$ cat src/rtl/mcpu_pkg.sv
// rtl/mcpu_pkg.sv - state, opcode/funct, ALU and select encodings for the multi-cycle MIPS controller
package mcpu_pkg;

   typedef enum logic [4:0] {
      S_IF   = 5'd0,
      S_ID   = 5'd1,
      S_MA   = 5'd2,
      S_MRD  = 5'd3,
      S_MWB  = 5'd4,
      S_MWR  = 5'd5,
      S_RX   = 5'd6,
      S_RWB  = 5'd7,
      S_IX   = 5'd8,
      S_IWB  = 5'd9,
      S_BEQ  = 5'd10,
      S_BNE  = 5'd11,
      S_J    = 5'd12,
      S_JAL  = 5'd13,
      S_JR   = 5'd14,
      S_INT  = 5'd15,
      S_ERET = 5'd16
   } state_t;

   typedef enum logic [2:0] {
      AC_NONE, AC_ADD, AC_SUB, AC_OR, AC_FUNCT, AC_IMM
   } alu_cls_t;

   localparam logic [5:0] OP_RTYPE = 6'b000000;
   localparam logic [5:0] OP_LW    = 6'b100011;
   localparam logic [5:0] OP_SW    = 6'b101011;
   localparam logic [5:0] OP_BEQ   = 6'b000100;
   localparam logic [5:0] OP_BNE   = 6'b000101;
   localparam logic [5:0] OP_J     = 6'b000010;
   localparam logic [5:0] OP_JAL   = 6'b000011;
   localparam logic [5:0] OP_ADDI  = 6'b001000;
   localparam logic [5:0] OP_ANDI  = 6'b001100;
   localparam logic [5:0] OP_ORI   = 6'b001101;
   localparam logic [5:0] OP_SLTI  = 6'b001010;
   localparam logic [5:0] OP_LUI   = 6'b001111;
`ifdef MCPU_INT_EN
   localparam logic [5:0] OP_COP0  = 6'b010000;
   localparam logic [5:0] FN_ERET  = 6'b011000;
`endif

   localparam logic [5:0] FN_ADD   = 6'b100000;
   localparam logic [5:0] FN_ADDU  = 6'b100001;
   localparam logic [5:0] FN_SUB   = 6'b100010;
   localparam logic [5:0] FN_SUBU  = 6'b100011;
   localparam logic [5:0] FN_AND   = 6'b100100;
   localparam logic [5:0] FN_OR    = 6'b100101;
   localparam logic [5:0] FN_XOR   = 6'b100110;
   localparam logic [5:0] FN_NOR   = 6'b100111;
   localparam logic [5:0] FN_SLT   = 6'b101010;
   localparam logic [5:0] FN_SRL   = 6'b000010;
   localparam logic [5:0] FN_JR    = 6'b001000;

   localparam logic [2:0] ALU_AND = 3'b000;
   localparam logic [2:0] ALU_OR  = 3'b001;
   localparam logic [2:0] ALU_ADD = 3'b010;
   localparam logic [2:0] ALU_XOR = 3'b011;
   localparam logic [2:0] ALU_NOR = 3'b100;
   localparam logic [2:0] ALU_SRL = 3'b101;
   localparam logic [2:0] ALU_SUB = 3'b110;
   localparam logic [2:0] ALU_SLT = 3'b111;

   localparam logic [1:0] M2R_ALU = 2'b00;
   localparam logic [1:0] M2R_MDR = 2'b01;
   localparam logic [1:0] M2R_PC  = 2'b10;
   localparam logic [1:0] M2R_LUI = 2'b11;

   localparam logic [1:0] RD_RT = 2'b00;
   localparam logic [1:0] RD_RD = 2'b01;
   localparam logic [1:0] RD_RA = 2'b10;

   localparam logic [1:0] PCS_ALU    = 2'b00;
   localparam logic [1:0] PCS_ALUOUT = 2'b01;
   localparam logic [1:0] PCS_JUMP   = 2'b10;
   localparam logic [1:0] PCS_EPC    = 2'b11;

   localparam logic [1:0] SRCB_RT   = 2'b00;
   localparam logic [1:0] SRCB_FOUR = 2'b01;
   localparam logic [1:0] SRCB_IMM  = 2'b10;
   localparam logic [1:0] SRCB_BR   = 2'b11;

   // Execute state chosen after decode; S_IF means the opcode runs as a NOP.
   function automatic state_t decode_op(input logic [5:0] op, input logic [5:0] fn);
      state_t s;
      case (op)
         OP_RTYPE:                                 s = (fn == FN_JR) ? S_JR : S_RX;
         OP_LW, OP_SW:                             s = S_MA;
         OP_BEQ:                                   s = S_BEQ;
         OP_BNE:                                   s = S_BNE;
         OP_J:                                     s = S_J;
         OP_JAL:                                   s = S_JAL;
         OP_ADDI, OP_ANDI, OP_ORI, OP_SLTI, OP_LUI: s = S_IX;
         default:                                  s = S_IF;
      endcase
      return s;
   endfunction

endpackage

$ cat src/rtl/mcpu_alu_dec.sv
// rtl/mcpu_alu_dec.sv - maps the current state class plus opcode/funct to a 3-bit ALU operation
module mcpu_alu_dec
   import mcpu_pkg::*;
(
   input  alu_cls_t   cls,
   input  logic [5:0] op,
   input  logic [5:0] fn,
   output logic [2:0] code
);

   always_comb begin
      code = ALU_AND;
      case (cls)
         AC_ADD: code = ALU_ADD;
         AC_SUB: code = ALU_SUB;
         AC_OR:  code = ALU_OR;
         AC_FUNCT: begin
            case (fn)
               FN_ADD, FN_ADDU: code = ALU_ADD;
               FN_SUB, FN_SUBU: code = ALU_SUB;
               FN_AND:          code = ALU_AND;
               FN_OR:           code = ALU_OR;
               FN_XOR:          code = ALU_XOR;
               FN_NOR:          code = ALU_NOR;
               FN_SLT:          code = ALU_SLT;
               FN_SRL:          code = ALU_SRL;
               default:         code = ALU_ADD;
            endcase
         end
         AC_IMM: begin
            case (op)
               OP_ANDI: code = ALU_AND;
               OP_ORI:  code = ALU_OR;
               OP_SLTI: code = ALU_SLT;
               default: code = ALU_ADD;
            endcase
         end
         default: code = ALU_AND;
      endcase
   end

endmodule

$ cat src/rtl/mcpu_ctrl.sv
// rtl/mcpu_ctrl.sv - multi-cycle MIPS control FSM with MIO_ready wait timer
// Optional interrupt/eret support is built when MCPU_INT_EN is defined.
module mcpu_ctrl
   import mcpu_pkg::*;
#(
   parameter int MEM_WAIT_MAX = 15,
   parameter int ALU_CTRL_W   = 3
) (
   input  logic                  clk,
   input  logic                  reset,
   input  logic [5:0]            OPcode,
   input  logic [5:0]            Fun,
   input  logic                  zero,
   input  logic                  MIO_ready,
   input  logic                  INT,
   output logic                  PCWrite,
   output logic                  PCWriteCond,
   output logic                  PCWriteCondN,
   output logic                  IorD,
   output logic                  IRWrite,
   output logic                  MemRead,
   output logic                  mem_w,
   output logic                  CPU_MIO,
   output logic [1:0]            MemtoReg,
   output logic [1:0]            RegDst,
   output logic                  RegWrite,
   output logic                  ALUSrc_A,
   output logic [1:0]            ALUSrc_B,
   output logic [ALU_CTRL_W-1:0] ALU_Control,
   output logic [1:0]            PCSource,
   output logic                  EPCWrite,
   output logic                  bus_err,
   output logic [4:0]            state_out
);

   state_t     state;
   state_t     id_dest;
   state_t     ret_state;
   alu_cls_t   alu_cls;
   logic [2:0] alu_code;
   logic [7:0] timer;
   logic       wait_st;
   logic       timeout;
   logic       unused_in;

`ifdef MCPU_INT_EN
   logic in_isr;
   // Every return to fetch is diverted to the interrupt state when one is pending.
   assign ret_state = (INT && !in_isr) ? S_INT : S_IF;
   assign unused_in = zero;
`else
   assign ret_state = S_IF;
   assign unused_in = zero ^ INT;
`endif

   assign wait_st   = (state == S_IF) || (state == S_MRD) || (state == S_MWR);
   assign timeout   = wait_st && !MIO_ready && (timer == 8'(MEM_WAIT_MAX));
   assign bus_err   = timeout;
   assign state_out = state;

   always_comb begin
      id_dest = decode_op(OPcode, Fun);
`ifdef MCPU_INT_EN
      if (OPcode == OP_COP0 && Fun == FN_ERET) id_dest = S_ERET;
`endif
   end

   always_ff @(posedge clk or negedge reset) begin
      if (!reset) begin
         state <= S_IF;
         timer <= 8'd0;
`ifdef MCPU_INT_EN
         in_isr <= 1'b0;
`endif
      end else begin
         timer <= (wait_st && !MIO_ready && !timeout) ? timer + 8'd1 : 8'd0;
         case (state)
            S_IF:  if (MIO_ready) state <= S_ID; else if (timeout) state <= ret_state;
            S_ID:  state <= (id_dest == S_IF) ? ret_state : id_dest;
            S_MA:  state <= (OPcode == OP_LW) ? S_MRD : S_MWR;
            S_MRD: if (MIO_ready) state <= S_MWB; else if (timeout) state <= ret_state;
            S_MWR: if (MIO_ready || timeout) state <= ret_state;
            S_RX:  state <= S_RWB;
            S_IX:  state <= S_IWB;
`ifdef MCPU_INT_EN
            S_INT: begin
               in_isr <= 1'b1;
               state  <= S_IF;
            end
            S_ERET: begin
               in_isr <= 1'b0;
               state  <= ret_state;
            end
`endif
            default: state <= ret_state;
         endcase
      end
   end

   always_comb begin
      PCWrite      = 1'b0;
      PCWriteCond  = 1'b0;
      PCWriteCondN = 1'b0;
      IorD         = 1'b0;
      IRWrite      = 1'b0;
      MemRead      = 1'b0;
      mem_w        = 1'b0;
      CPU_MIO      = 1'b0;
      MemtoReg     = M2R_ALU;
      RegDst       = RD_RT;
      RegWrite     = 1'b0;
      ALUSrc_A     = 1'b0;
      ALUSrc_B     = SRCB_RT;
      PCSource     = PCS_ALU;
      EPCWrite     = 1'b0;
      alu_cls      = AC_NONE;
      case (state)
         S_IF: begin
            MemRead  = 1'b1;
            CPU_MIO  = 1'b1;
            ALUSrc_B = SRCB_FOUR;
            alu_cls  = AC_ADD;
            // Writes are held off while reset is low even though the state already reads IF.
            IRWrite  = MIO_ready && reset;
            PCWrite  = MIO_ready && reset;
         end
         S_ID: begin
            ALUSrc_B = SRCB_BR;
            alu_cls  = AC_ADD;
         end
         S_MA: begin
            ALUSrc_A = 1'b1;
            ALUSrc_B = SRCB_IMM;
            alu_cls  = AC_ADD;
         end
         S_MRD: begin
            IorD    = 1'b1;
            MemRead = 1'b1;
            CPU_MIO = 1'b1;
         end
         S_MWB: begin
            MemtoReg = M2R_MDR;
            RegWrite = 1'b1;
         end
         S_MWR: begin
            IorD    = 1'b1;
            mem_w   = 1'b1;
            CPU_MIO = 1'b1;
         end
         S_RX: begin
            ALUSrc_A = 1'b1;
            alu_cls  = AC_FUNCT;
         end
         S_RWB: begin
            RegDst   = RD_RD;
            RegWrite = 1'b1;
         end
         S_IX: begin
            // Immediate ops still need rs on the A side.
            ALUSrc_A = 1'b1;
            ALUSrc_B = SRCB_IMM;
            alu_cls  = AC_IMM;
         end
         S_IWB: begin
            MemtoReg = (OPcode == OP_LUI) ? M2R_LUI : M2R_ALU;
            RegWrite = 1'b1;
         end
         S_BEQ, S_BNE: begin
            ALUSrc_A     = 1'b1;
            alu_cls      = AC_SUB;
            PCSource     = PCS_ALUOUT;
            PCWriteCond  = (state == S_BEQ);
            PCWriteCondN = (state == S_BNE);
         end
         S_J: begin
            PCSource = PCS_JUMP;
            PCWrite  = 1'b1;
         end
         S_JAL: begin
            PCSource = PCS_JUMP;
            PCWrite  = 1'b1;
            RegDst   = RD_RA;
            MemtoReg = M2R_PC;
            RegWrite = 1'b1;
         end
         S_JR: begin
            ALUSrc_A = 1'b1;
            alu_cls  = AC_OR;
            PCWrite  = 1'b1;
         end
`ifdef MCPU_INT_EN
         S_INT: begin
            EPCWrite = 1'b1;
            PCSource = PCS_EPC;
            PCWrite  = 1'b1;
         end
         S_ERET: begin
            PCSource = PCS_EPC;
            PCWrite  = 1'b1;
         end
`endif
         default: ;
      endcase
   end

   mcpu_alu_dec u_alu_dec (
      .cls  (alu_cls),
      .op   (OPcode),
      .fn   (Fun),
      .code (alu_code)
   );

   assign ALU_Control = ALU_CTRL_W'(alu_code);

endmodule

$ cat config.mk
export PLATFORM = ihp-sg13g2
export DESIGN_NAME = mcpu_ctrl
export DESIGN_NICKNAME = d
export VERILOG_FILES = /design/src/rtl/mcpu_pkg.sv /design/src/rtl/mcpu_alu_dec.sv /design/src/rtl/mcpu_ctrl.sv
export SDC_FILE = /design/constraint.sdc
export NUM_CORES = 1
export LEC_CHECK = 0
export BUFFER_PORTS_ARGS = -buffer_cell sg13g2_buf_2
export CAP_MARGIN = 40
export CORE_AREA = 20 20 101 104
export DETAILED_ROUTE_END_ITERATION = 7
export DIE_AREA = 0 0 121 124
export PLACE_DENSITY_LB_ADDON = 0.05
export SYNTH_ARGS = -nofsm -noshare
export SYNTH_HDL_FRONTEND = slang
export SYNTH_SLANG_ARGS = --single-unit
$ cat constraint.sdc
create_clock -name clk -period 0.9 [get_ports clk]
set_input_delay 0.045 -clock clk [delete_from_list [all_inputs] [get_ports clk]]
set_output_delay 0.045 -clock clk [all_outputs]
set_load 0.05 [all_outputs]
==> results.toml, run 1 <==
[setup_path]
timing.reg2reg.worst_path_depth = 7
maximum_net_fanout_on_the_critical_path = 6
cp.buffers_inverters = 3
worst_setup_path_start_kind = "register"
worstSetupPathType = "register to register"
cp_data_arrival_time_ns = 1.13
timing.critical_path.required_ns = 0.96
critical_path.reg2reg.startpoint = "state_out[0]"
max_stage_delay_ns = 0.22
critical_path.most_common_cell = "buf_1"
worst_r2r_endpoint = "state_out[2]"
cpMaxStageDelayCell = "dfrbpq_2"
crit_path_end_kind = "register"
critical_path.cell_chain = "buf_1 > nand2_2 > buf_2 > nor4_2 > buf_1 > a22oi_1 > nand2b_2"
largest_delay_contributor_family_on_the_critical_path = "buffers and inverters"
worst_setup_slack_for_register_to_register_paths_ns = -0.17

[placement]
post-dp-hpwl_mm = 4.717
gpl.final_weighted_congestion = 0.5212
buffer_ports.inserted = 40

[job]
max_cap_viol_count = 0

[route]
drt-total-wl_mm = 5.899
wire_per_inst_um = 21.22
avgViaCountPerCell = 5.194
vias = 1444
drt_iter0_drc = 46
drt_drc_violations_left = 0
antenna_violating_nets_post_route = 0
router_iterations_before_antenna_repair = 4

[synth]
ys_ff_latch = 12
synth_compound_area_share_pct = 11.19
yosys.area.top_type_share_pct = 26.47
synth.yosys.seq_area_share_pct = 26.47
ys.flop_type = "dfrbpq_1"
post_synth_inst_count = 178
ys_warn_count = 1
cell_accounting_for_the_most_synthesized_area = "dfrbpq_1"
post_synth_xor_area_fraction_pct = 5.883
post_synth.cell_area_avg_um2 = 12.48
combinational_family_with_the_most_area_after_synthesis = "simple AND/OR/NAND/NOR gates"
synth.distinct_cells = 37
synthesized_area_fraction_occupied_by_and_or_nand_nor_cells_pct = 43.47
synth.area.top_cells = "dfrbpq_1 (26%), nor2_1 (10%), nand3_1 (5.7%)"
muxShareOfSynthArea_pct = 1.716
syn_area_mm2 = 0.002221

[clock_network]
tritoncts.num_buffers = 3
clk-insertion-delay-late_ns = 0.17
cts.sink_count = 12
htreeDepth = 1
postCtsHoldBufs = 0
ctsLongestPathBuffers = 2
tritoncts = "built"
clkTransAtPathRegs_ns = 0.04
cts-root-buf = "buf_4"

[sta]
number_of_max_fanout_violations_in_the_final_report = 0
slew_headroom_pct = 88.44
setup_repair_after_global_routing_missed_its_margin = "true"
achievable-frequency_mhz = 934.0
skew_ns = 0.001316
setup-violations-final = 30
setup_tns_ns = -2.656
period_utilization_pct = 119.0
worst_pin_slew_ns = 0.2900
finalWorstPathRequiredPeriod_ns = 1.071
hold_violation_total_from_the_final_report = 0
fin_ws_ns = -0.1707
finalMaxSlewViolations = 0
holdWs_ns = 0.09313

[finish]
share_of_post_route_cells_with_drive_strength_above_1_pct = 39.93
mostFrequentLayoutCells = "buf_1 (53), buf_2 (28), nor2_2 (20)"
design.final.nets = 297
area_delta_synth_final_pct = 55.64
layout_commonest_cell = "buf_1"
antenna_cells = 0
num-fill-cells = 376

[power_and_ir_drop]
total_leakage_power_uw = 0.2102
switch_share_pct = 40.52
power_report.internal_total_uw = 1929
seq_power_share_pct = 27.4
power.share.clock_pct = 7.0
switching_power_uw = 1314
power_density_mw_per_mm2 = 938.4
power.ir.vdd_worst_v = 0.006467
portion_of_total_power_attributed_to_combinational_logic_pct = 65.6

[global_route]
initial_antenna_violation_count = 0
grt_first_pass_wirelength_mm = 9.244
vias_in_the_first_global_route = 1530
globalRouteTotalUtil_pct = 5.377
grt.overflow.total = 0
grt_start_max_net_pins = 9

[die]
area_of_the_die_mm2 = 0.01500
well_tap_count = 0
core-area_mm2 = 0.006401
floorplan.rows = 21
initial_core_util_pct = 34.69
ios = 45
die-width_um = 121
dieHeight_um = 124

[status]
violations = "negative setup slack"
run_status = "finished with violations"

[worst_hold_path]
min-delay-path-class = "input pin to asynchronous set/reset pin"
## metal layers
layer   vias to the layer above  wire length (um)  global-route usage, %
Metal1                      811                 -                      -
Metal2                      615              3293                  13.22
Metal3                       18              2512                  8.707
Metal4                        0                94                0.03089
Metal5                        -                 0                      0
## logic make-up after synthesis
group	count (synthesis)
muxes	2
xor gates and xnor gates	9
DFF	12
other	1
AOI/OAI and AO/OA	26
buffers and inverters	19
and+or+nand+nor	109
## power by group through the flow
| stage | Sequential [uW] | Clock (uW) | Combinational, uW |
|---|---|---|---|
| final | 890 | 227 | 2130 |
| after detailed placement | 907 | 0 | 1540 |
| after global routing | 897 | 253 | 2260 |
| after CTS | 897 | 233 | 1900 |
| after floorplan | 975 | 0 | 1080 |
| after global placement | 907 | 0 | 1530 |
## sequential cells by signal, summed over array words and instances, names as in the netlist
register	count
state_out	4
timer	8
## cell usage after synthesis (2+ instances only)
library cell / number
a22oi_1: 2
nor2_2: 2
and3_1: 2
nand2b_2: 2
nand4_1: 3
nor2b_1: 3
buf_1: 4
a21oi_1: 10
or2_1: 2
and2_1: 2
nor2_1: 32
nor4_1: 4
buf_4: 3
nand3_1: 14
buf_8: 3
nand2_1: 16
nand2b_1: 8
nand2_2: 2
xor2_1: 4
nor3_1: 13
xnor2_1: 5
inv_1: 5
o21ai_1: 12
dfrbpq_1: 12
## per-stage QoR
stage	setup WS, ns	util, %	total power (uW)	std cells	area [um^2]
global placement	-0.02903	44.30	2438	255	2836
detailed placement	-0.02836	44.30	2448	255	2836
CTS	-0.1559	51.08	3028	269	3270
floorplan	-0.2331	-	2055	179	2330
global route	-0.2314	54.00	3415	278	3456
finish	-0.1707	54.00	3244	278	3456
## how the worst max path moves through the flow
stage                             from              to  slack, ns  cells past startpoint
final                     state_out[0]    state_out[2]      -0.17                      7
after global routing      state_out[3]         PCWrite      -0.23                      6
after CTS                 state_out[3]  ALU_Control[2]      -0.16                      6
after detailed placement  state_out[2]        timer[3]      -0.03                      6
after global placement       OPcode[0]    state_out[2]      -0.03                      5
after floorplan           state_out[3]         PCWrite      -0.23                      5
## final cells by class
class                      instances  area, um^2  share of cell area [%]
multi-input combinational        146        1548                   44.78
timing repair buffer             108        1203                   34.80
sequential                        12       595.1                   17.22
inverter                           7       52.62                   1.522
clock buffer                       3       43.55                   1.260
tie                                2       14.52                  0.4199
## what timing repair did
action	in CTS	in global routing
pin swaps	11	16
resized for setup	49	25
setup endpoints to repair	34	34
setup buffers	12	9
Power figures use the tool's default switching activity.
==> run 2: changes to the inputs <==
--- a/config.mk
+++ b/config.mk
@@ -10,7 +10,8 @@
 export CORE_AREA = 20 20 101 104
 export DETAILED_ROUTE_END_ITERATION = 7
 export DIE_AREA = 0 0 121 124
-export PLACE_DENSITY_LB_ADDON = 0.05
+export PLACE_DENSITY = 0.54
 export SYNTH_ARGS = -nofsm -noshare
 export SYNTH_HDL_FRONTEND = slang
 export SYNTH_SLANG_ARGS = --single-unit
+export TNS_END_PERCENT = 30
==> constraint.sdc (replaced) <==
create_clock -name clk -period 1.06 [get_ports clk]
set_input_delay 0.053 -clock clk [delete_from_list [all_inputs] [get_ports clk]]
set_output_delay 0.053 -clock clk [all_outputs]
set_load 0.05 [all_outputs]
==> run 2 against run 1 <==
  * The flow now finishes without violations
  * Combinational power is 32% lower
  * First-iteration DRC count shrank 35%
  * Largest power group unchanged
  * Register-to-register slack improved by 0.21 ns
  * Design area down 14%
  * Critical path type is now register to output port
==> results.toml, run 2 (synthesis results as in run 1) <==
[sta]
slew_headroom_pct = 88.75
number_of_max_fanout_violations_in_the_final_report = 0
finalMaxSlewViolations = 0
setup_tns_ns = 0
setup_repair_after_global_routing_missed_its_margin = "true"
achievable-frequency_mhz = 947.1
skew_ns = 0.002254
setup-violations-final = 0
period_utilization_pct = 99.61
hold_violation_total_from_the_final_report = 0
holdWs_ns = 0.1154
worst_pin_slew_ns = 0.2821
finalWorstPathRequiredPeriod_ns = 1.056

[route]
drt-total-wl_mm = 5.528
drt_drc_violations_left = 0
antenna_violating_nets_post_route = 0
vias = 1381
drt_iter0_drc = 30
avgViaCountPerCell = 5.546
router_iterations_before_antenna_repair = 4
wire_per_inst_um = 22.20

[setup_path]
timing.reg2reg.worst_path_depth = 6
timing.critical_path.required_ns = 1.01
worst_setup_path_start_kind = "register"
worst_setup_slack_for_register_to_register_paths_ns = 0.04
worst_r2r_endpoint = "state_out[2]"
maximum_net_fanout_on_the_critical_path = 7
crit_path_end_kind = "output port"
timing.critical_path.from = "state_out[3]"
critical_path.reg2reg.startpoint = "timer[1]"
cp_data_arrival_time_ns = 1.00
worstSetupPathType = "register to output port"

[clock_network]
tritoncts = "built"
clk-insertion-delay-late_ns = 0.17
ctsLongestPathBuffers = 2
clkTransAtPathRegs_ns = 0.04
tritoncts.num_buffers = 3
cts.sink_count = 12
htreeDepth = 1
postCtsHoldBufs = 0
cts-root-buf = "buf_4"

[power_and_ir_drop]
total_leakage_power_uw = 0.2264
totalPowerFinal_uw = 2417
power_density_mw_per_mm2 = 814.6
power.ir.vdd_worst_v = 0.006604

[global_route]
grt_first_pass_wirelength_mm = 8.532
globalRouteTotalUtil_pct = 4.994
grt.overflow.total = 0
vias_in_the_first_global_route = 1440
initial_antenna_violation_count = 0
grt_start_max_net_pins = 9

[placement]
post-dp-hpwl_mm = 4.451
buffer_ports.inserted = 40
gpl.final_weighted_congestion = 0.5271
placement.cell_area_mm2 = 0.002616

[finish]
final_cell_area_mm2 = 0.002967
share_of_post_route_cells_with_drive_strength_above_1_pct = 34.14
largest_reg_flops = 8
area_delta_synth_final_pct = 33.58
antenna_cells = 0
design.final.nets = 268
layout_commonest_cell = "buf_2"
mostFrequentLayoutCells = "buf_2 (32), buf_1 (30), nor2_1 (26)"
max_flop_register = "timer"

[die]
floorplan.rows = 21
core-area_mm2 = 0.006401
area_of_the_die_mm2 = 0.01500
ios = 45
initial_core_util_pct = 34.69
dieHeight_um = 124
well_tap_count = 0
die-width_um = 121

[job]
max_cap_viol_count = 0

[status]
run_status = "completed"

[worst_hold_path]
min-delay-path-class = "input pin to asynchronous set/reset pin"
## run 2: area by class of cell
class / count / area (um^2)
clock buffer: 3 / 43.55
multi-input combinational: 146 / 1457
timing repair buffer: 79 / 809.2
tie: 2 / 14.52
sequential: 12 / 595.1
inverter: 7 / 47.17
fill: 429 / 3435
## run 2: repair_timing
item / 4_1_cts / 5_1_grt
setup buffers: 6 / 9
gates resized for setup: 19 / 19
endpoints found under the setup margin: 13 / 16
pin swaps: 2 / 5
hold endpoints to repair: 0 / 0
## run 2: how the worst max path moves through the flow
| stage | to | slack (ns) | cells past startpoint |
|---|---|---|---|
| 2_1_floorplan | ALUSrc_B[1] | -0.18 | 5 |
| 3_3_place_gp | state_out[3] | 0.03 | 5 |
| 3_5_place_dp | state_out[3] | 0.03 | 5 |
| 4_1_cts | PCWrite | -0.03 | 6 |
| 5_1_grt | state_out[2] | -0.09 | 6 |
| 6_report | ALU_Control[1] | 0.004 | 7 |
## run 2: layer usage
layer   global-route usage [%]  up-vias  routed length [um]
Metal1                       -      751                   -
Metal2                   11.55      621                2959
Metal3                   8.683        9                2511
Metal4                       0        0                  56
Metal5                       0        -                   0
## run 2: report_power, final
group          switching (uW)  internal, uW
Combinational             851           598
Clock                    86.6           104
Sequential               59.3           718
## run 2: through the flow
step                utilization, %  std cells  worst slack [ns]
floorplan                        -        179           -0.1786
global placement             40.87        231           0.03456
detailed placement           40.87        231           0.02864
CTS                          43.54        240          -0.03357
global route                 46.34        249          -0.08543
finish                       46.34        249          0.004184
## run 2: critical path: stages (launching register included)
cell	delay (ns)
dfrbpq_2	0.20
buf_8	0.09
inv_2	0.06
nor3_1	0.12
nand3_1	0.10
nand3b_1	0.06
nand3_1	0.08
buf_4	0.12
==> run 3: changes to the inputs <==
--- a/config.mk
+++ b/config.mk
@@ -7,9 +7,9 @@
 export LEC_CHECK = 0
 export BUFFER_PORTS_ARGS = -buffer_cell sg13g2_buf_2
 export CAP_MARGIN = 40
-export CORE_AREA = 20 20 101 104
+export CORE_AREA = 20 20 111 96
 export DETAILED_ROUTE_END_ITERATION = 7
-export DIE_AREA = 0 0 121 124
+export DIE_AREA = 0 0 131 116
 export PLACE_DENSITY = 0.54
 export SYNTH_ARGS = -nofsm -noshare
 export SYNTH_HDL_FRONTEND = slang
==> run 3 against run 2 <==
  * The run now ends with negative setup slack unresolved
  * Non-clock buffer count down 3
  * Wire length up 1.1%
  * Combinational power down 6%
  * Power down 3.2%
  * Critical path depth unchanged
  * Clock power about the same
  * Worst hold slack worse by 0.0032 ns
  * Clock skew about the same
  * Sequential cell count unchanged
  * Setup slack worse by 0.012 ns
  * Die area up 1.3%
  * Sequential share of layout area up 0.25 points
  * Critical endpoint is now RegWrite
==> results.toml, run 3 (synthesis results as in run 1) <==
[setup_path]
cpMaxStageDelayCell = "dfrbpq_2"
critical_path.most_common_cell = "nand2b_2"
crit_path_end_kind = "output port"
cp_data_arrival_time_ns = 1.01
timing.critical_path.required_ns = 1.01
largest_delay_contributor_family_on_the_critical_path = "buffers and inverters"
critical_path_cell_count = 7
max_stage_delay_ns = 0.20
worst_setup_path_start_kind = "register"
maximum_net_fanout_on_the_critical_path = 4
worstSetupPathType = "register to output port"
timing.reg2reg.worst_path_depth = 5
critical_path.cell_chain = "nand2b_2 > nand2b_2 > buf_1 > buf_2 > o21ai_1 > a21o_2 > buf_8"
cp.buffers_inverters = 3

[finish]
area_delta_synth_final_pct = 31.94
final_cell_area_mm2 = 0.002930
design.final.nets = 265
antenna_cells = 0
num-fill-cells = 432
share_of_post_route_cells_with_drive_strength_above_1_pct = 34.55
max_flop_register = "timer"
largest_reg_flops = 8
mostFrequentLayoutCells = "buf_2 (34), nor2_1 (27), buf_1 (27)"
layout_commonest_cell = "buf_2"

[power_and_ir_drop]
power.ir.vdd_worst_v = 0.004109
total_leakage_power_uw = 0.2350
totalPowerFinal_uw = 2340
power_density_mw_per_mm2 = 798.4

[sta]
finalMaxSlewViolations = 0
setup_repair_after_global_routing_missed_its_margin = "true"
setup-violations-final = 3
worst_pin_slew_ns = 0.2380
number_of_max_fanout_violations_in_the_final_report = 0
achievable-frequency_mhz = 936.3
slew_headroom_pct = 90.51
finalWorstPathRequiredPeriod_ns = 1.068
period_utilization_pct = 100.8
holdWs_ns = 0.1122
hold_violation_total_from_the_final_report = 0
fin_ws_ns = -0.007998
skew_ns = 0.001921

[global_route]
grt_first_pass_wirelength_mm = 8.445
globalRouteTotalUtil_pct = 4.741
grt_start_max_net_pins = 9
grt.overflow.total = 0
vias_in_the_first_global_route = 1438
initial_antenna_violation_count = 0

[route]
drt_iter0_drc = 52
drt_drc_violations_left = 0
avgViaCountPerCell = 5.553
wire_per_inst_um = 22.72
router_iterations_before_antenna_repair = 4
antenna_violating_nets_post_route = 0
vias = 1366
drt-total-wl_mm = 5.590

[placement]
gpl.final_weighted_congestion = 0.5245
placement.cell_area_mm2 = 0.002611
pre_cts_ws_ns = 0.07556
buffer_ports.inserted = 40
post-dp-hpwl_mm = 4.406

[worst_hold_path]
min-delay-path-class = "input pin to asynchronous set/reset pin"

[die]
initial_core_util_pct = 34.09
die-width_um = 131
dieHeight_um = 116
floorplan.rows = 19
area_of_the_die_mm2 = 0.01520
ios = 45
core-area_mm2 = 0.006516
well_tap_count = 0

[clock_network]
ctsLongestPathBuffers = 2
clk-insertion-delay-late_ns = 0.17
tritoncts = "built"
cts-root-buf = "buf_4"
htreeDepth = 1
cts.sink_count = 12
clkTransAtPathRegs_ns = 0.04
tritoncts.num_buffers = 3

[status]
run_status = "finished with violations"
violations = "negative setup slack"

[job]
max_cap_viol_count = 0
-- run 3: cell types whose count changed in the layout (fill, tap and decap cells not counted), sizes merged --
cell  change
buf       -3
-- run 3: where the power goes --
part / internal, uW / switching [uW]
clock: 104 / 87.5
combinational: 526 / 845
sequential: 717 / 59.5
total: 1350 / 992
-- run 3: final cells by class --
class / count / area (um^2) / share of cell area (%)
multi-input combinational: 146 / 1462 / 49.91
timing repair buffer: 76 / 767.5 / 26.19
sequential: 12 / 595.1 / 20.31
inverter: 7 / 47.17 / 1.610
clock buffer: 3 / 43.55 / 1.486
tie: 2 / 14.52 / 0.4954
-- run 3: path summary, 6_finish.rpt --
path                                    from      endpoint  slack [ns]
worst min register to register      timer[3]      timer[3]        0.34
max in group asynchronous              reset  state_out[2]        0.64
worst max register to register      timer[2]  state_out[0]        0.03
worst max-delay path            state_out[3]      RegWrite      -0.008
worst min-delay path                   reset      timer[3]        0.11
min in group clk                   OPcode[4]  state_out[3]        0.15
-- run 3: repair_timing --
item | 4_1_cts | 5_1_grt
pin swaps | 3 | 5
setup buffers | 1 | 10
endpoints found under the hold margin | 0 | 0
hold buffers | 0 | 0
gates resized for setup | 23 | 16
endpoints found under the setup margin | 16 | 16
-- run 3: per-stage QoR --
stage	instances	setup TNS, ns	util (%)
finish	246	-0.01414	44.97
global route	246	-0.5308	44.97
CTS	236	-0.06827	42.36
detailed placement	232	0	40.07
global placement	232	0	40.07
floorplan	179	-1.405	-
-- run 3: per-layer routing --
| metal | up-vias | GRT usage, % | wire, um |
|---|---|---|---|
| Metal5 | - | 0 | 0 |
| Metal2 | 602 | 10.70 | 2911 |
| Metal3 | 18 | 8.496 | 2590 |
| Metal1 | 746 | - | - |
| Metal4 | 0 | 0 | 88 |
